This design was run with modified .lib files in place of the original ASAP7 PDK's. Gate delays, capacitances and power were changed (see the excerpt below), so these are not the results of the original ASAP7. The PDK's .lef, .gds and wire RC files are unchanged.

--- config.mk ---
export PLATFORM = asap7
export DESIGN_NAME = mist1032isa_sync_edge_detector
export DESIGN_NICKNAME = d
export VERILOG_FILES = /design/src/rtl/mist1032isa_sync_edge_detector.sv
export SDC_FILE = /design/constraint.sdc
export NUM_CORES = 1
export LEC_CHECK = 0
export ABC_AREA = 1
export BUFFER_PORTS_ARGS = -buffer_cell BUFx2_ASAP7_75t_R
export CAP_MARGIN = 5
export CORE_AREA = 1 1 5.1 5.3
export CORNER = TC
export DETAILED_ROUTE_END_ITERATION = 12
export DIE_AREA = 0 0 6.1 6.3
export REMOVE_ABC_BUFFERS = 1
export SYNTH_ARGS = -nofsm -noshare
export SYNTH_HDL_FRONTEND = slang
export SYNTH_SLANG_ARGS = --single-unit
export TC_NLDM_LIB_FILES = /design/modified/asap7sc7p5t_AO_RVT_TT_nldm_211120.lib /design/modified/asap7sc7p5t_INVBUF_RVT_TT_nldm_220122.lib /design/modified/asap7sc7p5t_OA_RVT_TT_nldm_211120.lib /design/modified/asap7sc7p5t_SIMPLE_RVT_TT_nldm_211120.lib /design/modified/asap7sc7p5t_SEQ_RVT_TT_nldm_220123.lib
--- constraint.sdc ---
# times in ps, capacitances in fF
create_clock -name iCLOCK -period 320 [get_ports iCLOCK]
set_input_delay 64 -clock iCLOCK [delete_from_list [all_inputs] [get_ports iCLOCK]]
set_output_delay 64 -clock iCLOCK [all_outputs]
set_load 3 [all_outputs]
--- src/rtl/mist1032isa_sync_edge_detector.sv ---
// Multi-channel edge-event detector: synchroniser, debounce filter, edge qualifier,
// one-cycle event strobe and sticky pending/overrun flags with software clear.
module mist1032isa_sync_edge_detector #(
    parameter int          N             = 1,
    parameter int          SYNC_STAGES   = 2,
    parameter int          FILTER_CYCLES = 1,
    parameter logic [N-1:0] INIT         = '0
) (
    input  logic           iCLOCK,
    input  logic           inRESET,
    input  logic [N-1:0]   iSIGNAL,
    input  logic [2*N-1:0] iMODE,
    input  logic [N-1:0]   iCLEAR,
    output logic [N-1:0]   oLEVEL,
    output logic [N-1:0]   oPULSE,
    output logic [N-1:0]   oPENDING,
    output logic [N-1:0]   oOVERRUN
);

    localparam int               CNT_W    = $clog2(FILTER_CYCLES + 1);
    localparam logic [CNT_W-1:0] CNT_LAST = CNT_W'(FILTER_CYCLES - 1);

    if (SYNC_STAGES < 2 || SYNC_STAGES > 4) begin : g_bad_sync_stages
        $error("SYNC_STAGES must be in 2..4");
    end
    if (FILTER_CYCLES < 1 || FILTER_CYCLES > 255) begin : g_bad_filter_cycles
        $error("FILTER_CYCLES must be in 1..255");
    end

    logic [SYNC_STAGES-1:0][N-1:0] sync_q, sync_d;
    logic [N-1:0][CNT_W-1:0]       cnt_q, cnt_d;
    logic [N-1:0]                  level_q, level_d;
    logic [N-1:0]                  pulse_q, pulse_d;
    logic [N-1:0]                  pending_q, pending_d;
    logic [N-1:0]                  overrun_q, overrun_d;
    logic [N-1:0]                  sync_s;
    logic [N-1:0]                  flip;
    logic [N-1:0]                  ev;

    always_comb begin
        sync_d    = {sync_q[SYNC_STAGES-2:0], iSIGNAL};
        sync_s    = sync_q[SYNC_STAGES-1];
        cnt_d     = cnt_q;
        level_d   = level_q;
        pending_d = pending_q;
        overrun_d = overrun_q;
        flip      = '0;
        ev        = '0;
        for (int i = 0; i < N; i++) begin
            // The level only flips after FILTER_CYCLES consecutive disagreeing samples.
            if (sync_s[i] == level_q[i]) begin
                cnt_d[i] = '0;
            end else if (cnt_q[i] == CNT_LAST) begin
                level_d[i] = sync_s[i];
                cnt_d[i]   = '0;
                flip[i]    = 1'b1;
            end else begin
                cnt_d[i] = cnt_q[i] + 1'b1;
            end

            ev[i] = (flip[i] &  sync_s[i] & iMODE[2*i])
                  | (flip[i] & ~sync_s[i] & iMODE[2*i+1]);

            // A new event beats a simultaneous clear and leaves overrun cleared.
            if (ev[i]) begin
                pending_d[i] = 1'b1;
                if (iCLEAR[i]) begin
                    overrun_d[i] = 1'b0;
                end else if (pending_q[i]) begin
                    overrun_d[i] = 1'b1;
                end
            end else if (iCLEAR[i]) begin
                pending_d[i] = 1'b0;
                overrun_d[i] = 1'b0;
            end
        end
        pulse_d = ev;
    end

    always_ff @(posedge iCLOCK) begin
        if (!inRESET) begin
            sync_q    <= {SYNC_STAGES{INIT}};
            cnt_q     <= '0;
            level_q   <= INIT;
            pulse_q   <= '0;
            pending_q <= '0;
            overrun_q <= '0;
        end else begin
            sync_q    <= sync_d;
            cnt_q     <= cnt_d;
            level_q   <= level_d;
            pulse_q   <= pulse_d;
            pending_q <= pending_d;
            overrun_q <= overrun_d;
        end
    end

    assign oLEVEL   = level_q;
    assign oPULSE   = pulse_q;
    assign oPENDING = pending_q;
    assign oOVERRUN = overrun_q;

endmodule

--- asap7_excerpts/config.mk ---
# Some lines of asap7/config.mk
# The design's config.mk overrides what is set with ?=.
export DONT_USE_CELLS          = *x1p*_ASAP7* *xp*_ASAP7*
export DONT_USE_CELLS          += SDF* ICG*
export IO_PLACER_H             ?= M4
export IO_PLACER_V             ?= M5
export PLACE_DENSITY ?= 0.60
export MIN_ROUTING_LAYER       ?= M2
export MIN_CLK_ROUTING_LAYER   ?= M4
export MAX_ROUTING_LAYER       ?= M7
--- asap7_excerpts/tech.lef ---
# Some lines of asap7/lef/asap7_tech_1x_201209.lef
LAYER M1
  TYPE ROUTING ;
  DIRECTION VERTICAL ;
  PITCH 0.036 ;
  WIDTH 0.018 ;
END M1
LAYER M2
  TYPE ROUTING ;
  DIRECTION HORIZONTAL ;
  WIDTH 0.018 ;
  PITCH 0.045 0.036 ;
END M2
LAYER M3
  TYPE ROUTING ;
  DIRECTION VERTICAL ;
  PITCH 0.036 ;
  WIDTH 0.018 ;
END M3
LAYER M4
  TYPE ROUTING ;
  DIRECTION HORIZONTAL ;
  PITCH 0.048 ;
  WIDTH 0.024 ;
END M4
LAYER M5
  TYPE ROUTING ;
  DIRECTION VERTICAL ;
  PITCH 0.048 ;
  WIDTH 0.024 ;
END M5
LAYER M6
  TYPE ROUTING ;
  DIRECTION HORIZONTAL ;
  PITCH 0.064 ;
  WIDTH 0.032 ;
END M6
LAYER M7
  TYPE ROUTING ;
  DIRECTION VERTICAL ;
  PITCH 0.064 ;
  WIDTH 0.032 ;
  TYPE ROUTING ;
  DIRECTION VERTICAL ;
END M7
# Some lines of asap7/lef/asap7sc7p5t_28_R_1x_220121a.lef
SITE asap7sc7p5t
  CLASS CORE ;
  SIZE 0.054 BY 0.270 ;
END asap7sc7p5t
--- asap7_excerpts/setRC.tcl ---
# Some lines of asap7/setRC.tcl
# kohm/um and fF/um, for estimates until the routed wires are extracted.
set_layer_rc -layer M2 -resistance 4.62311E-02 -capacitance 1.84542E-01
set_layer_rc -layer M3 -resistance 3.63251E-02 -capacitance 1.53955E-01
set_layer_rc -layer M4 -resistance 2.03083E-02 -capacitance 1.89434E-01
set_layer_rc -layer M5 -resistance 1.93005E-02 -capacitance 1.71593E-01
set_layer_rc -layer M6 -resistance 1.18619E-02 -capacitance 1.76146E-01
set_layer_rc -layer M7 -resistance 1.25311E-02 -capacitance 1.47030E-01
set_wire_rc -signal -resistance 3.23151E-02 -capacitance 1.73323E-01
set_wire_rc -clock -resistance 5.13971E-02 -capacitance 1.44549E-01
--- asap7_excerpts/modified/cells.lib ---
/* modified .lib: these are not the original PDK's values */
/* An excerpt, not the whole library; the values are the modified ones that the flow read. Cells:
   for some kinds of gate, the type with the most instances after synthesis of the first run. It
   also covers part of the worst setup path after layout of the first run. Delay tables are given
   for some arcs of that path, cut to the rows and columns near its slews and loads. Further tables
   are examples, with their first few index points only. All files have the units and conditions of
   the first. Other cells, attributes and tables are omitted. */
/* /design/modified/asap7sc7p5t_INVBUF_RVT_TT_nldm_220122.lib (modified) */
library (asap7sc7p5t_INVBUF_RVT_TT_nldm_211120) {
  delay_model : table_lookup;
  capacitive_load_unit (1,ff);
  leakage_power_unit : "1pW";
  time_unit : "1ps";
  voltage_unit : "1V";
  nom_voltage : 0.7;
  lu_table_template (delay_template_7x7_x1) {
    variable_1 : input_net_transition;
    variable_2 : total_output_net_capacitance;
  }
  power_lut_template (power_template_7x7_x1) {
    variable_1 : input_transition_time;
    variable_2 : total_output_net_capacitance;
  }
  cell (BUFx2_ASAP7_75t_R) {
    area : 0.0729;
    pin (Y) {
      direction : output;
      function : "A";
      timing () {
        related_pin : "A";
        timing_sense : positive_unate;
        timing_type : combinational;
        cell_rise (delay_template_7x7_x1) {
          index_1 ("10, 20, 40");
          index_2 ("1.44, 2.88, 5.76");
          values ( \
            "21.4002, 25.1123, 32.0704", \
            "25.0947, 28.8319, 35.6347", \
            "31.2209, 35.0752, 41.9489" \
          );
        }
      }
    }
    pin (A) {
      direction : input;
      capacitance : 0.764019;
    }
  }
  cell (INVx1_ASAP7_75t_R) {
    area : 0.04374;
    leakage_power () {
      value : 91.5743;
    }
    pin (Y) {
      direction : output;
      function : "!A";
      timing () {
        related_pin : "A";
        timing_sense : negative_unate;
        timing_type : combinational;
        cell_rise (delay_template_7x7_x1) {
          index_1 ("40, 80");
          index_2 ("1.44, 2.88");
          values ( \
            "22.1475, 30.2126", \
            "30.0919, 41.4525" \
          );
        }
      }
      internal_power () {
        related_pin : "A";
        rise_power (power_template_7x7_x1) {
          index_1 ("5, 10, 20");
          index_2 ("0.72, 1.44, 2.88");
          values ( \
            "0.115497, 0.118519, 0.120561", \
            "0.110425, 0.113276, 0.114149", \
            "0.108647, 0.110449, 0.114031" \
          );
        }
      }
    }
    pin (A) {
      direction : input;
      capacitance : 0.669522;
    }
  }
}
/* /design/modified/asap7sc7p5t_OA_RVT_TT_nldm_211120.lib (modified) */
library (asap7sc7p5t_OA_RVT_TT_nldm_211120) {
  lu_table_template (delay_template_7x7_x1) {
    variable_1 : input_net_transition;
    variable_2 : total_output_net_capacitance;
  }
  power_lut_template (power_template_7x7_x1) {
    variable_1 : input_transition_time;
    variable_2 : total_output_net_capacitance;
  }
  cell (OAI21x1_ASAP7_75t_R) {
    area : 0.11664;
    leakage_power () {
      value : 302.584;
    }
    pin (Y) {
      direction : output;
      function : "(!A1 * !A2) + (!B)";
      timing () {
        related_pin : "A1";
        timing_sense : negative_unate;
        timing_type : combinational;
        cell_rise (delay_template_7x7_x1) {
          index_1 ("5, 10, 20");
          index_2 ("0.72, 1.44");
          values ( \
            "11.4681, 14.6314", \
            "13.1519, 16.347", \
            "16.6447, 20.0055" \
          );
        }
      }
      internal_power () {
        related_pin : "B";
        when : "(!A1 * A2)";
        rise_power (power_template_7x7_x1) {
          index_1 ("5, 10, 20");
          index_2 ("0.72, 1.44, 2.88");
          values ( \
            "0.506624, 0.512065, 0.520809", \
            "0.491867, 0.501722, 0.505304", \
            "0.485454, 0.488334, 0.499695" \
          );
        }
      }
    }
    pin (A1) {
      direction : input;
      capacitance : 1.55736;
    }
    pin (A2) {
      direction : input;
      capacitance : 1.3335;
    }
    pin (B) {
      direction : input;
      capacitance : 1.75097;
    }
  }
}
/* /design/modified/asap7sc7p5t_SIMPLE_RVT_TT_nldm_211120.lib (modified) */
library (asap7sc7p5t_SIMPLE_RVT_TT_nldm_211120) {
  lu_table_template (delay_template_7x7_x1) {
    variable_1 : input_net_transition;
    variable_2 : total_output_net_capacitance;
  }
  cell (AND2x2_ASAP7_75t_R) {
    area : 0.08748;
    leakage_power () {
      value : 299.572;
    }
    pin (Y) {
      direction : output;
      function : "(A * B)";
      timing () {
        related_pin : "A";
        timing_sense : positive_unate;
        timing_type : combinational;
        cell_rise (delay_template_7x7_x1) {
          index_1 ("5, 10, 20");
          index_2 ("1.44, 2.88, 5.76");
          values ( \
            "26.0967, 30.9089, 39.2697", \
            "27.7235, 32.5212, 40.9141", \
            "30.8238, 35.6133, 43.9848" \
          );
        }
      }
    }
    pin (A) {
      direction : input;
      capacitance : 0.550992;
    }
    pin (B) {
      direction : input;
      capacitance : 0.600007;
    }
  }
  cell (NAND2x2_ASAP7_75t_R) {
    area : 0.1458;
    leakage_power () {
      value : 461.652;
    }
    pin (Y) {
      direction : output;
      function : "(!A) + (!B)";
      timing () {
        related_pin : "A";
        timing_sense : negative_unate;
        timing_type : combinational;
        cell_rise (delay_template_7x7_x1) {
          index_1 ("5, 10, 20");
          index_2 ("1.44, 2.88, 5.76");
          values ( \
            "16.3897, 21.2171, 30.3046", \
            "19.0824, 23.844, 33.2151", \
            "24.8773, 29.7171, 39.0121" \
          );
        }
      }
    }
    pin (A) {
      direction : input;
      capacitance : 2.67165;
    }
    pin (B) {
      direction : input;
      capacitance : 2.83493;
    }
  }
  cell (NOR2x2_ASAP7_75t_R) {
    area : 0.1458;
    leakage_power () {
      value : 221.57;
    }
    pin (Y) {
      direction : output;
      function : "(!A * !B)";
      timing () {
        related_pin : "A";
        timing_sense : negative_unate;
        timing_type : combinational;
        cell_rise (delay_template_7x7_x1) {
          index_1 ("5, 10, 20");
          index_2 ("1.44, 2.88, 5.76");
          values ( \
            "14.7026, 19.2119, 28.0837", \
            "17.0538, 21.5923, 30.5085", \
            "20.7625, 25.8317, 34.8153" \
          );
        }
      }
    }
    pin (A) {
      direction : input;
      capacitance : 1.98871;
    }
    pin (B) {
      direction : input;
      capacitance : 2.11235;
    }
  }
  cell (OR2x2_ASAP7_75t_R) {
    area : 0.08748;
    leakage_power () {
      value : 223.777;
    }
    pin (Y) {
      direction : output;
      function : "(A) + (B)";
      timing () {
        related_pin : "A";
        timing_sense : positive_unate;
        timing_type : combinational;
        cell_rise (delay_template_7x7_x1) {
          index_1 ("5, 10, 20");
          index_2 ("1.44, 2.88");
          values ( \
            "19.4377, 22.982", \
            "21.2911, 24.8522", \
            "24.8288, 28.3438" \
          );
        }
      }
    }
    pin (A) {
      direction : input;
      capacitance : 0.60806;
    }
    pin (B) {
      direction : input;
      capacitance : 0.624917;
    }
  }
  cell (TIELOx1_ASAP7_75t_R) {
    area : 0.04374;
    leakage_power () {
      value : 3.14562;
    }
    pin (L) {
      direction : output;
      function : "0";
    }
  }
}
/* /design/modified/asap7sc7p5t_SEQ_RVT_TT_nldm_220123.lib (modified) */
library (asap7sc7p5t_SEQ_RVT_TT_nldm_220123) {
  lu_table_template (delay_template_7x7) {
    variable_1 : input_net_transition;
    variable_2 : total_output_net_capacitance;
  }
  power_lut_template (passive_power_template_7x1) {
    variable_1 : input_transition_time;
  }
  cell (DFFHQNx1_ASAP7_75t_R) {
    area : 0.2916;
    leakage_power () {
      value : 360.687;
    }
    pin (QN) {
      direction : output;
      function : "IQN";
      timing () {
        related_pin : "CLK";
        timing_sense : non_unate;
        timing_type : rising_edge;
        cell_fall (delay_template_7x7) {
          index_1 ("10, 20, 40");
          index_2 ("1.44, 2.88, 5.76");
          values ( \
            "98.449, 114.084, 137.446", \
            "104.602, 120.234, 143.602", \
            "115.186, 130.814, 154.186" \
          );
        }
      }
    }
    pin (CLK) {
      direction : input;
      capacitance : 0.716851;
      internal_power () {
        when : "(!D * !QN)";
        fall_power (passive_power_template_7x1) {
          index_1 ("5, 10, 20");
          values ( \
            "0.814849, 0.809975, 0.801599" \
          );
        }
      }
    }
    pin (D) {
      direction : input;
      capacitance : 0.843821;
    }
    ff (IQN,IQNN) {
      clocked_on : "CLK";
      next_state : "!D";
    }
  }
}
The following results are with the modified .lib, not the original.
## Word level (Yosys, flattened, before mapping)

Cells that the tools add are included.

- $add $sub $neg: 1
- Multiply operators: 0
- Div/mod/pow operators: 0
- Magnitude comparators: 0
- Equal/unequal tests: 1
- Shifts and indexed selects: 0
- Multiplexer cells: 7
- Bitwise operators: 9
- Reduce and logical (&&, ||, !) cells: 5

Operators with widths:

| cell | number |
|---|---|
| two-way mux 1 bit | 7 |
| bitwise AND 1 bit | 4 |
| NOT 1 bit | 4 |
| AND reduction 2 bit | 2 |
| nonzero test 2 bit | 2 |
| OR reduction 3 bit | 1 |
| adder 1 bit, second input constant | 1 |
| equality test 1 bit | 1 |
| bitwise OR 1 bit | 1 |

- Register bits: 7
- Bits in latches: 0
- Bits in writable memories: 0
- Memory bits (read-only): 0
- Input bits: 6
- Output and inout bits: 4
- Memories: 0

## Longest topological paths before layout

Gate-level depths: netlist of the first run.

- Depth after elaboration: 7
- Gate-level depth with buffers: 4
- Gate-level depth less buffers: 4

## Worst setup path after synthesis of the first run

No wires, ideal clock.

- Kind: register to register
- From: register cnt_q
- To: register pulse_q (netlist: oPULSE)
- Arrival: 218.5 ps
- Required time: 279.9 ps
- Path slack: 61.4 ps
- Stages on the path, launching flop included: 4
- Path buffers: 0
- Period minus slack after synthesis: 258.6 ps
- Cell sequence: DFFHQNx1 NAND2x1 OA22x2 NOR2x2

- Word-level cells in the longest chain between the ends: 5
- Elaborated cells between the ends (all ways): 7
- Classes of those cells: 2 x mux; 5 x bitwise

Ends and longest elaborated chain:

| element | RTL line | RTL |
|---|---|---|
| start: declaration | 31 | `logic [N-1:0][CNT_W-1:0] cnt_q, cnt_d;` |
| start signal: assignment | 90 | `cnt_q <= cnt_d;` |
| two-way mux 1 bit * | 53 | `end else if (cnt_q[i] == CNT_LAST) begin` |
| two-way mux 1 bit * | 51 | `if (sync_s[i] == level_q[i]) begin` |
| bitwise AND 1 bit (on tied branches) (2 in series) | 61, 62 |  |
| bitwise OR 1 bit * | 62 | `\| (flip[i] & ~sync_s[i] & iMODE[2*i+1]);` |
| end signal: assignment | 92 | `pulse_q <= pulse_d;` |
| end: declaration | 33 | `logic [N-1:0] pulse_q, pulse_d;` |

Every way passes the cells marked *; elsewhere a longest branch is shown, timed or not.
A chain may end at the register's enable or synchronous reset.

## Worst setup path in the final report of the first run

- From: register level_q (netlist: oLEVEL)
- To: output port oLEVEL

RTL lines:

| element | RTL line | RTL |
|---|---|---|
| start: declaration | 32 | `logic [N-1:0] level_q, level_d;` |
| start signal: assignment | 91 | `level_q <= level_d;` |
| end: declaration | 14 | `output logic [N-1:0] oLEVEL,` |

No word-level cell between the ends.

## The excerpt's cells in the synthesized netlist of the first run

Instances and area:

| cell type | number | total area (µm²) |
|---|---|---|
| DFFHQNx1 | 7 | 2.041 |
| INVx1 | 6 | 0.262 |
| OAI21x1 | 2 | 0.233 |
| OR2x2 | 2 | 0.175 |
| NAND2x2 | 1 | 0.146 |
| NOR2x2 | 1 | 0.146 |
| AND2x2 | 1 | 0.087 |
| TIELOx1 | 1 | 0.044 |
| types not in the excerpt (6) | 7 | 0.671 |
| total | 28 | 3.805 |

## Worst setup path after layout of the first run, arc by arc

With extracted wires. A load is pins plus wire; the timer also models wire resistance, so a delay can differ from the table's value at that load.

- Kind: register to output
- Clock arrival at the launching flip-flop: 47.2 ps

Arc by arc:

| cell type | timing arc | edges | input wire delay (ps) | slew at the input (ps) | fanout | output load (fF) | arc delay (ps) | output arrival (ps) |
|---|---|---|---|---|---|---|---|---|
| DFFHQNx1 | CLK to QN | rise to fall | 0.0 | 22.5 | 3 | 2.86 | 121.2 | 168.4 |
| INVx1 | A to Y | fall to rise | 0.1 | 65.9 | 2 | 1.63 | 28.6 | 197.2 |
| BUFx2 | A to Y | rise to rise | 0.2 | 33.3 | 1 | 3.10 | 33.4 | 230.7 |

- Arrival: 231.0 ps
- Required time: 256.0 ps
- Path slack: 25.0 ps

The following results are with the modified .lib, not the original.
==> impl_summary.log, run 1 <==
[metrics] outcome: finished clean
[metrics] maximum level of the CTS H-tree: 1
[metrics] placement-stage cell area: 5.34 um2
[metrics] startpoint kind of the worst setup timing path: register
[metrics] type of destination of the critical path: primary output
[metrics] launch point of the worst reg-to-reg path: cnt_q$_SDFF_PP0_
[metrics] first-pass GRT wire length: about 90 um
[metrics] power density over cell area: roughly 13000 nW/um2
[metrics] chip height: between 6 and 7 um
[metrics] CTS root buffer: BUFx2_ASAP7_75t_R
[metrics] dominant cell type by area after synthesis: DFFHQNx1_ASAP7_75t_R
[metrics] count of mapped cells out of synthesis: 28
[metrics] vias after detailed routing: about 240
[metrics] maximum fanout count along the critical path: 3
[metrics] number of nets with antenna violations after detailed routing: 0
[metrics] residual overflow from global routing: 0
[metrics] portion of the post-synthesis area used by sequential elements: between 50% and 60%
[metrics] sum of routed wire length over all layers: approximately 57 um
[metrics] clock sink total: 7
[metrics] Critical Path Source: oLEVEL$_SDFFE_PN0P_
[metrics] mean area per synthesized cell: about 0.14 um2
[metrics] relative area change from synthesis to final layout: 47.9%
[metrics] TritonCTS clock tree: done
[metrics] commonest cells after routing, fill and taps aside: BUFx2_ASAP7_75t_R, DFFHQNx1_ASAP7_75t_R, INVx1_ASAP7_75t_R
[metrics] Clk pin slew, worst setup/hold paths: around 22 ps
[metrics] share of Yosys cell area claimed by the top area cell type: 53.6%
[metrics] number of max-slew violations in the final report: 0
[metrics] TritonCTS buffer count: 3
[metrics] Setup Viol. Count Final: 0
[metrics] worst r2r dst: oOVERRUN$_SDFFE_PN0P_
[metrics] dominant cells by area after synthesis: DFFHQNx1_ASAP7_75t_R, INVx1_ASAP7_75t_R, OAI21x1_ASAP7_75t_R
[metrics] largest net degree at the start of global routing: 6
[metrics] ratio of cells with drive above 1 in the final layout: between 50% and 60%
[metrics] required time at the endpoint of the critical path: approximately 260 ps
[metrics] fin crit share: between 90 and 100%
[metrics] Layout Skew: between 3 and 4 ps
[metrics] routed length on M2: ~21 um
[metrics] Final Hold Vio Count: 0
[metrics] synth warn: 1
[metrics] Avg Vias per Cell: 3.34
[metrics] amount of wire on M3 after detailed routing: between 15 and 20 um
[metrics] Final Net Count: 48
[metrics] number of cells on the worst hold path: 2
[metrics] maximum frequency from static timing analysis: 3.39 GHz
[metrics] Initial DRT Pass Iterations: 2
[metrics] filler cell count: 93
[metrics] min-delay worst type: primary input to register
[metrics] die span in x: 6.10 um
[metrics] max-cap violation count: 0
[metrics] number of standard-cell rows in the floorplan: 15
[metrics] worst-case reg-to-reg path depth: 3
[metrics] violation count after the first detailed-route iteration: 10
[metrics] routed length on M4: approximately 12 um
[metrics] number of buffers between clock root and the deepest sink: 2
[metrics] mapped cell area: between 3 and 4 um2
[metrics] minimum clock period after layout: a little under 300 ps
[metrics] initial core utilization: a little under a quarter
[metrics] Port Buffer Count: 9
[metrics] worst reg2reg setup slack: 60 ps
[metrics] post-route cell area: about 5.6 um2
[metrics] hold path start: iSIGNAL
[metrics] worst hold slack after final layout: 30.7 ps
[metrics] placeable core region: between 15 and 20 um2
[metrics] hold-critical path endpoint: sync_d[1]$_SDFF_PN0_
[metrics] number of storage elements in the synthesis netlist: 7
[metrics] post-cts hold buffer count: 0
[metrics] quantity of gates resized following cts: 0
[metrics] leakage power total: 0.00702 uW
[metrics] RSZ-0062 raised after global routing: false
[metrics] leading cell type in the layout, fill and taps excluded: BUFx2_ASAP7_75t_R
[metrics] crit path DAT: 231 ps
[metrics] DRC viols: 0
[metrics] post-route core utilization: 34.3%
[metrics] worst slew pin tran: 106 ps
[metrics] clock latency at the later pin of the worst-skew pair: between 40 and 50 ps
[metrics] largest vdd supply drop: 2.28 mV
[metrics] wire length per cell: roughly 0.8 um
[metrics] count of pins on the block boundary: 10
[metrics] number of global-route vias before repair: roughly 240
[metrics] count of buffers added by post-CTS timing repair for setup: 0
[metrics] Antenna Cells: 0
[metrics] gr usage total: between 2 and 2.5%
[metrics] Placer Congestion: between 0.4 and 0.5
[metrics] detailed placer's ending HPWL: approximately 45 um
[metrics] setup tns final: 0 ps
[metrics] full die area: 38.4 um2
[metrics] relative max-transition margin: between 60% and 70%
[metrics] number of distinct library cells after synthesis: 14
[metrics] type of the setup path with the least slack: register to primary output
-- worst max-delay path, cell delays in order, from the launching register on --
cell and delay [ps]:
DFFHQNx1_ASAP7_75t_R 121, INVx1_ASAP7_75t_R 29, BUFx2_ASAP7_75t_R 33
-- routing by layer --
| metal | global-route usage [%] | part of all wire, % | vias to the layer above |
|---|---|---|---|
| M1 | - | - | 108 |
| M2 | 3.28 | 37 | 104 |
| M3 | 2.93 | 33 | 19 |
| M4 | 3.67 | 21 | 6 |
| M5 | 1.41 | 3.5 | 0 |
| M6 | 0 | 0 | 0 |
| M7 | 0 | 0 | - |
-- state kept, by name, summed over array words and instances, names as in the netlist --
register,count
cnt_q,1
oLEVEL,1
oOVERRUN,1
oPENDING,1
oPULSE,1
sync_d,1
sync_s,1
-- worst max path at each step --
stage | slack, ps | cells after the start | end
3_5_place_dp | 57 | 3 | oPULSE$_SDFF_PN0_
6_report | 25 | 2 | oLEVEL
2_1_floorplan | 61 | 3 | oPULSE$_SDFF_PN0_
4_1_cts | 22 | 2 | oLEVEL
3_3_place_gp | 58 | 3 | oPULSE$_SDFF_PN0_
5_1_grt | 16 | 2 | oLEVEL
-- Yosys cell counts --
cell / n
OR3x1_ASAP7_75t_R: 2
NOR2x2_ASAP7_75t_R: 1
DFFHQNx1_ASAP7_75t_R: 7
OA211x2_ASAP7_75t_R: 1
OA22x2_ASAP7_75t_R: 1
AND2x2_ASAP7_75t_R: 1
TIELOx1_ASAP7_75t_R: 1
INVx1_ASAP7_75t_R: 6
NAND2x1_ASAP7_75t_R: 1
NAND2x2_ASAP7_75t_R: 1
OR2x2_ASAP7_75t_R: 2
OAI21x1_ASAP7_75t_R: 2
INVx2_ASAP7_75t_R: 1
NOR2x1_ASAP7_75t_R: 1
-- power breakdown --
part / switching, uW / total, uW / internal [uW]
Clock: 13.3 / 27.0 / 13.7
Sequential: 1.01 / 38.7 / 37.7
Combinational: 2.78 / 5.71 / 2.92
Total: 17.1 / 71.4 / 54.4
-- through the flow --
stage,instances,worst slack (ps),power [uW]
finish,71,25.0,71.4
detailed placement,67,56.9,45.9
global route,71,16.4,73.3
CTS,71,22.4,72.0
global placement,67,58.3,45.9
floorplan,28,61.4,43.8
-- logic make-up (layout without fill, tap and decap cells) --
logic type	after synthesis	after routing	share of synthesized area (%)
buffers and inverters	7	20	8.43
AO/OA/AOI/OAI	4	4	13.0
AND/OR/NAND/NOR	9	9	23.8
other	1	1	1.15
flip-flops	7	7	53.6
-- final cells by class --
class                           instances  area, um2  share of cell area, %
Tap cell                               30      0.875                   15.5
Sequential cell                         7       2.04                   36.3
Timing Repair Buffer                    9      0.656                   11.7
Inverter                                7      0.321                   5.70
Clock buffer                            4      0.292                   5.18
Multi-Input combinational cell         13       1.40                   24.9
Tie cell                                1     0.0437                  0.777
No activity file was read; power rests on OpenSTA's default activity.
==> run 2: changes to the inputs <==
--- a/config.mk
+++ b/config.mk
@@ -10,6 +10,7 @@
 export CAP_MARGIN = 5
 export CORE_AREA = 1 1 5.1 5.3
 export CORNER = TC
+export CTS_BUF_LIST = BUFx8_ASAP7_75t_R
 export DETAILED_ROUTE_END_ITERATION = 12
 export DIE_AREA = 0 0 6.1 6.3
 export REMOVE_ABC_BUFFERS = 1
The following results are with the modified .lib, not the original.
==> impl_summary.log, run 2 (synthesized netlist as in run 1, its figures left out) <==
[metrics] die span in x: 6.10 um (unchanged)
[metrics] post-route core utilization: 36.0% (was 34.3%)
[metrics] number of cells on the worst hold path: 2 (unchanged)
[metrics] Final Net Count: 48 (unchanged)
[metrics] Placer Congestion: 0.458 (unchanged)
[metrics] leakage power total: 0.00767 uW (was 0.00702 uW)
[metrics] number of max-slew violations in the final report: 0 (unchanged)
[metrics] Antenna Cells: 0 (unchanged)
[metrics] first-pass GRT wire length: 92 um (was 90 um)
[metrics] DRC viols: 0 (unchanged)
[metrics] Avg Vias per Cell: 3.35 (was 3.34)
[metrics] crit-path leading delay family: flip-flops (unchanged)
[metrics] Setup Viol. Count Final: 0 (unchanged)
[metrics] number of buffer and inverter stages on the critical path: 2 (unchanged)
[metrics] fin crit share: 91.3% (was 92.2%)
[metrics] clock sink total: 7 (unchanged)
[metrics] vias after detailed routing: 238 (was 237)
[metrics] clock latency at the later pin of the worst-skew pair: 49 ps (was 47 ps)
[metrics] sum of routed wire length over all layers: 56 um (was 57 um)
[metrics] residual overflow from global routing: 0 (unchanged)
[metrics] Layout Skew: 1.16 ps (was 3.36 ps)
[metrics] final non-filler cell total: 71 (unchanged)
[metrics] number of global-route vias before repair: 236 (was 235)
[metrics] Final Hold Vio Count: 0 (unchanged)
[metrics] maximum frequency from static timing analysis: 3.42 GHz (was 3.39 GHz)
[metrics] initial core utilization: 23.2% (unchanged)
[metrics] TritonCTS clock tree: done (unchanged)
[metrics] type of the setup path with the least slack: register to primary output (unchanged)
[metrics] total power after layout: 94.5 uW (was 71.4 uW)
[metrics] largest net degree at the start of global routing: 6 (unchanged)
[metrics] hold-critical path endpoint: sync_d[1]$_SDFF_PN0_ (unchanged)
[metrics] relative max-transition margin: 66.6% (was 66.8%)
[metrics] worst r2r dst: oPULSE$_SDFF_PN0_ (was oOVERRUN$_SDFFE_PN0P_)
[metrics] peak per-stage delay on the critical path: 116 ps (was 121 ps)
[metrics] worst reg2reg setup slack: 63 ps (was 60 ps)
[metrics] ratio of cells with drive above 1 in the final layout: 48.8% (was 51.2%)
[metrics] placeable core region: 16.4 um2 (unchanged)
[metrics] Initial DRT Pass Iterations: 2 (unchanged)
[metrics] launch point of the worst reg-to-reg path: cnt_q$_SDFF_PP0_ (unchanged)
[metrics] worst slew pin tran: 107 ps (was 106 ps)
[metrics] outcome: finished clean (unchanged)
[metrics] full die area: 38.4 um2 (unchanged)
[metrics] power density over cell area: 16000 nW/um2 (was 12700 nW/um2)
[metrics] commonest cells after routing, fill and taps aside: BUFx2_ASAP7_75t_R, INVx1_ASAP7_75t_R, DFFHQNx1_ASAP7_75t_R, BUFx8_ASAP7_75t_R (was BUFx2_ASAP7_75t_R, DFFHQNx1_ASAP7_75t_R, INVx1_ASAP7_75t_R)
[metrics] number of nets with antenna violations after detailed routing: 0 (unchanged)
[metrics] CP max-delay cell: DFFHQNx1_ASAP7_75t_R (unchanged)
[metrics] TritonCTS buffer count: 3 (unchanged)
[metrics] RSZ-0062 raised after global routing: false (unchanged)
[metrics] post-route cell area: 5.90 um2 (was 5.63 um2)
[metrics] crit path DAT: 228 ps (was 231 ps)
[metrics] leading cell type in the layout, fill and taps excluded: BUFx2_ASAP7_75t_R (unchanged)
[metrics] Port Buffer Count: 9 (unchanged)
[metrics] max-cap violation count: 0 (unchanged)
[metrics] violation count after the first detailed-route iteration: 5 (was 10)
[metrics] maximum fanout count along the critical path: 3 (unchanged)
[metrics] chip height: 6.30 um (unchanged)
[metrics] number of buffers between clock root and the deepest sink: 2 (unchanged)
[metrics] count of pins on the block boundary: 10 (unchanged)
[metrics] CTS root buffer: BUFx8_ASAP7_75t_R (was BUFx2_ASAP7_75t_R)
[metrics] Clk pin slew, worst setup/hold paths: 13 ps (was 22 ps)
[metrics] post-cts hold buffer count: 0 (unchanged)
[metrics] quantity of gates resized following cts: 0 (unchanged)
[metrics] maximum level of the CTS H-tree: 1 (unchanged)
[metrics] largest vdd supply drop: 4.26 mV (was 2.28 mV)
[metrics] setup tns final: 0 ps (unchanged)
[metrics] hold path start: iSIGNAL (unchanged)
[metrics] relative area change from synthesis to final layout: 55.2% (was 47.9%)
[metrics] min-delay worst type: primary input to register (unchanged)
[metrics] wire length per cell: 0.789 um (was 0.803 um)
[metrics] placement-stage cell area: 5.34 um2 (unchanged)
[metrics] cell-by-cell listing of the critical path: INVx1 > BUFx2 (unchanged)
[metrics] number of standard-cell rows in the floorplan: 15 (unchanged)
[metrics] count of buffers added by post-CTS timing repair for setup: 0 (unchanged)
[metrics] detailed placer's ending HPWL: 44.6 um (unchanged)
[metrics] minimum clock period after layout: 292 ps (was 295 ps)
[metrics] gr usage total: 2.16% (was 2.17%)
[metrics] placed instance count: 67 (unchanged)
[metrics] required time at the endpoint of the critical path: 256 ps (about the same)
[metrics] type of destination of the critical path: primary output (unchanged)
[metrics] startpoint kind of the worst setup timing path: register (unchanged)
[metrics] worst-case reg-to-reg path depth: 3 (unchanged)
[run 2: cell count changes in the layout (fill, tap and decap cells not counted), sizes merged]
| cell | before | now |
|---|---|---|
| INV | 7 | 8 |
| BUF | 13 | 12 |
[run 2: area by class of cell]
class                           count  area [um2]
Fill cell                          87        10.5
Clock inverter                      1      0.0437
Inverter                            7       0.321
Tap cell                           30       0.875
Sequential cell                     7        2.04
Tie cell                            1      0.0437
Multi-Input combinational cell     13        1.40
Timing Repair Buffer                9       0.656
Clock buffer                        3       0.525
[run 2: per-stage QoR]
stage / worst slack, ps / hold WS [ps]
after floorplan: 61.4 / 68.9
after global placement: 58.3 / 88.6
after detailed placement: 56.9 / 88.9
after CTS: 26.9 / 33.4
after global routing: 22.7 / 32.7
final: 27.9 / 33.5
[run 2: worst max-delay path by stage]
| stage | startpoint | end | slack [ps] | depth (start not counted) |
|---|---|---|---|---|
| 6_report | oLEVEL$_SDFFE_PN0P_ | oLEVEL | 28 | 2 |
| 5_1_grt | oLEVEL$_SDFFE_PN0P_ | oLEVEL | 23 | 2 |
| 4_1_cts | oLEVEL$_SDFFE_PN0P_ | oLEVEL | 27 | 2 |
| 3_5_place_dp | cnt_q$_SDFF_PP0_ | oPULSE$_SDFF_PN0_ | 57 | 3 |
| 3_3_place_gp | cnt_q$_SDFF_PP0_ | oPULSE$_SDFF_PN0_ | 58 | 3 |
| 2_1_floorplan | cnt_q$_SDFF_PP0_ | oPULSE$_SDFF_PN0_ | 61 | 3 |
[run 2: report_power, final]
part,internal [uW],switching [uW],total [uW]
registers,38.2,1.03,39.2
clock network,35.0,14.5,49.6
logic,2.92,2.78,5.70
total,76.1,18.3,94.5
[run 2: worst reg2reg max path: cells and delay by family, from the launching register on]
kind	cells	stage delay, ps
flip-flops	1	132
AND/OR/NAND/NOR	2	70
AO/OA/AOI/OAI	1	44
[run 2: metal layers]
layer,part of all wire [%],up-vias,track usage (%),routed length (um)
M4,21,3,3.67,12
M6,0,0,0,0
M2,38,110,3.59,21
M1,-,108,-,-
M5,3.6,0,1.09,2
M3,36,17,2.85,20
M7,0,-,0,0
==> run 3: changes to the inputs <==
--- a/config.mk
+++ b/config.mk
@@ -8,11 +8,15 @@
 export ABC_AREA = 1
 export BUFFER_PORTS_ARGS = -buffer_cell BUFx2_ASAP7_75t_R
 export CAP_MARGIN = 5
+export CELL_PAD_IN_SITES_DETAIL_PLACEMENT = 0
+export CELL_PAD_IN_SITES_GLOBAL_PLACEMENT = 1
 export CORE_AREA = 1 1 5.1 5.3
 export CORNER = TC
 export CTS_BUF_LIST = BUFx8_ASAP7_75t_R
 export DETAILED_ROUTE_END_ITERATION = 12
 export DIE_AREA = 0 0 6.1 6.3
+export GPL_ROUTABILITY_DRIVEN = 0
+export PLACE_DENSITY_LB_ADDON = 0.1
 export REMOVE_ABC_BUFFERS = 1
 export SYNTH_ARGS = -nofsm -noshare
 export SYNTH_HDL_FRONTEND = slang
The following results are with the modified .lib, not the original.
==> impl_summary.log, run 3 (synthesized netlist as in run 1, its figures left out) <==
[metrics] outcome: finished clean (unchanged)
[metrics] Place WS: 56.9 ps (about the same)
[metrics] vias after detailed routing: 240 (was 238)
[metrics] setup tns final: 0 ps (unchanged)
[metrics] fin crit share: 90.8% (was 91.3%)
[metrics] CTS root buffer: BUFx8_ASAP7_75t_R (unchanged)
[metrics] crit path setup slack, layout: 29.5 ps (was 27.9 ps)
[metrics] relative max-transition margin: 66.7% (was 66.6%)
[metrics] type of the setup path with the least slack: register to primary output (unchanged)
[metrics] total power after layout: 94.0 uW (was 94.5 uW)
[metrics] clock sink total: 7 (unchanged)
[metrics] required time at the endpoint of the critical path: 256 ps (about the same)
[metrics] portion of total power attributed to sequential cells: 41.7% (was 41.5%)
[metrics] count of pins on the block boundary: 10 (unchanged)
[metrics] detailed placer's ending HPWL: 48 um (was 44.6 um)
[metrics] worst slew pin tran: 106 ps (was 107 ps)
[metrics] type of destination of the critical path: primary output (unchanged)
[metrics] crit path DAT: 226 ps (was 228 ps)
[metrics] violation count after the first detailed-route iteration: 0 (was 5)
[metrics] Initial DRT Pass Iterations: 1 (was 2)
[metrics] min-delay worst type: primary input to register (unchanged)
[metrics] Avg Vias per Cell: 3.38 (was 3.35)
[metrics] Most Used Layer, Global Route: M2 (was M4)
[metrics] initial core utilization: 23.2% (unchanged)
[metrics] count of buffers added by post-CTS timing repair for setup: 0 (unchanged)
[metrics] placeable core region: 16.4 um2 (unchanged)
[metrics] number of nets with antenna violations after detailed routing: 0 (unchanged)
[metrics] Antenna Cells: 0 (unchanged)
[metrics] power density over cell area: 15900 nW/um2 (was 16000 nW/um2)
[metrics] die span in x: 6.10 um (unchanged)
[metrics] Final Hold Vio Count: 0 (unchanged)
[metrics] quantity of gates resized following cts: 0 (unchanged)
[metrics] TritonCTS clock tree: done (unchanged)
[metrics] clock latency at the later pin of the worst-skew pair: 48 ps (was 49 ps)
[metrics] number of global-route vias before repair: 272 (was 236)
[metrics] Clk pin slew, worst setup/hold paths: 12 ps (was 13 ps)
[metrics] leakage power total: 0.00767 uW (unchanged)
[metrics] first-pass GRT wire length: 96 um (was 92 um)
[metrics] Layout Skew: 0.903 ps (was 1.16 ps)
[metrics] max-cap violation count: 0 (unchanged)
[metrics] largest net degree at the start of global routing: 6 (unchanged)
[metrics] Port Buffer Count: 9 (unchanged)
[metrics] number of standard-cell rows in the floorplan: 15 (unchanged)
[metrics] post-cts hold buffer count: 0 (unchanged)
[metrics] internal power component: 76.1 uW (about the same)
[metrics] ratio of cells with drive above 1 in the final layout: 48.8% (unchanged)
[metrics] Final Net Count: 48 (unchanged)
[metrics] M2 GRT Util: 3.68% (was 3.59%)
[metrics] TritonCTS buffer count: 3 (unchanged)
[metrics] number of buffers between clock root and the deepest sink: 2 (unchanged)
[metrics] maximum frequency from static timing analysis: 3.44 GHz (was 3.42 GHz)
[metrics] relative area change from synthesis to final layout: 55.2% (unchanged)
[metrics] maximum level of the CTS H-tree: 1 (unchanged)
[metrics] residual overflow from global routing: 0 (unchanged)
[metrics] full die area: 38.4 um2 (unchanged)
[metrics] Setup Viol. Count Final: 0 (unchanged)
[metrics] number of max-slew violations in the final report: 0 (unchanged)
[metrics] minimum clock period after layout: 290 ps (was 292 ps)
[metrics] largest vdd supply drop: 2.27 mV (was 4.26 mV)
[metrics] startpoint kind of the worst setup timing path: register (unchanged)
[metrics] leading cell type in the layout, fill and taps excluded: BUFx2_ASAP7_75t_R (unchanged)
[metrics] Net Sw Power: 17.9 uW (was 18.3 uW)
[metrics] sum of routed wire length over all layers: 55 um (was 56 um)
[metrics] M3 track demand over resource: 3.34% (was 2.85%)
[metrics] clock network power share: 52.2% (was 52.5%)
[metrics] chip height: 6.30 um (unchanged)
[metrics] Switching Share: 19.0% (was 19.4%)
[metrics] relative contribution of combinational cells to total power: 6.1% (was 6.0%)
[metrics] gr usage total: 2.21% (was 2.16%)
[metrics] maximum fanout count along the critical path: 3 (unchanged)
[metrics] DRC viols: 0 (unchanged)
[metrics] commonest cells after routing, fill and taps aside: BUFx2_ASAP7_75t_R, INVx1_ASAP7_75t_R, DFFHQNx1_ASAP7_75t_R, BUFx8_ASAP7_75t_R (unchanged)
[metrics] RSZ-0062 raised after global routing: false (unchanged)
[metrics] wire length per cell: 0.775 um (was 0.789 um)
[metrics] M4 Track Usage GR: 1.49% (was 3.67%)
## run 3: worst paths after layout
kind,from,endpoint,depth (start not counted),slack [ps]
worst max-delay path,oLEVEL$_SDFFE_PN0P_,oLEVEL,2,30
worst min register to register,sync_d[1]$_SDFF_PN0_,sync_s$_SDFF_PN0_,1,100
worst max register to register,cnt_q$_SDFF_PP0_,oPULSE$_SDFF_PN0_,3,62
worst min-delay path,iSIGNAL,sync_d[1]$_SDFF_PN0_,2,33
## run 3: layout make-up
| type | instances | area [um2] |
|---|---|---|
| clock buffer | 3 | 0.525 |
| clock inverter | 1 | 0.0437 |
| fill | 83 | 10.5 |
| inverter | 7 | 0.321 |
| multi-input combinational | 13 | 1.40 |
| sequential | 7 | 2.04 |
| tap | 30 | 0.875 |
| tie | 1 | 0.0437 |
| timing repair buffer | 9 | 0.656 |
## run 3: power groups by stage
stage | Combinational, uW | Sequential (uW) | Clock (uW)
2_1_floorplan | 3.70 | 40.1 | 0
3_3_place_gp | 5.72 | 40.2 | 0
3_5_place_dp | 5.76 | 40.2 | 0
4_1_cts | 5.78 | 39.2 | 49.7
5_1_grt | 5.99 | 39.3 | 51.2
6_report | 5.73 | 39.2 | 49.0
## run 3: critical path: stages, from the launching register on
cell                  delay (ps)
DFFHQNx1_ASAP7_75t_R         116
INVx1_ASAP7_75t_R             28
BUFx2_ASAP7_75t_R             33
## run 3: metal layers
layer | vias up | routed length [um]
M7 | - | 0
M6 | 0 | 0
M5 | 0 | 8
M4 | 11 | 5
M3 | 13 | 21
M2 | 108 | 20
M1 | 108 | -
## run 3: through the flow
stage | instance area [um2] | util (%) | hold WS, ps | cells
6_report | 5.90 | 36.0 | 33.4 | 71
5_1_grt | 5.90 | 36.0 | 33.4 | 71
4_1_cts | 5.90 | 36.0 | 33.1 | 71
3_5_place_dp | 5.34 | 32.5 | 88.7 | 67
3_3_place_gp | 5.34 | 32.5 | 88.8 | 67
2_1_floorplan | 3.81 | - | 68.9 | 28
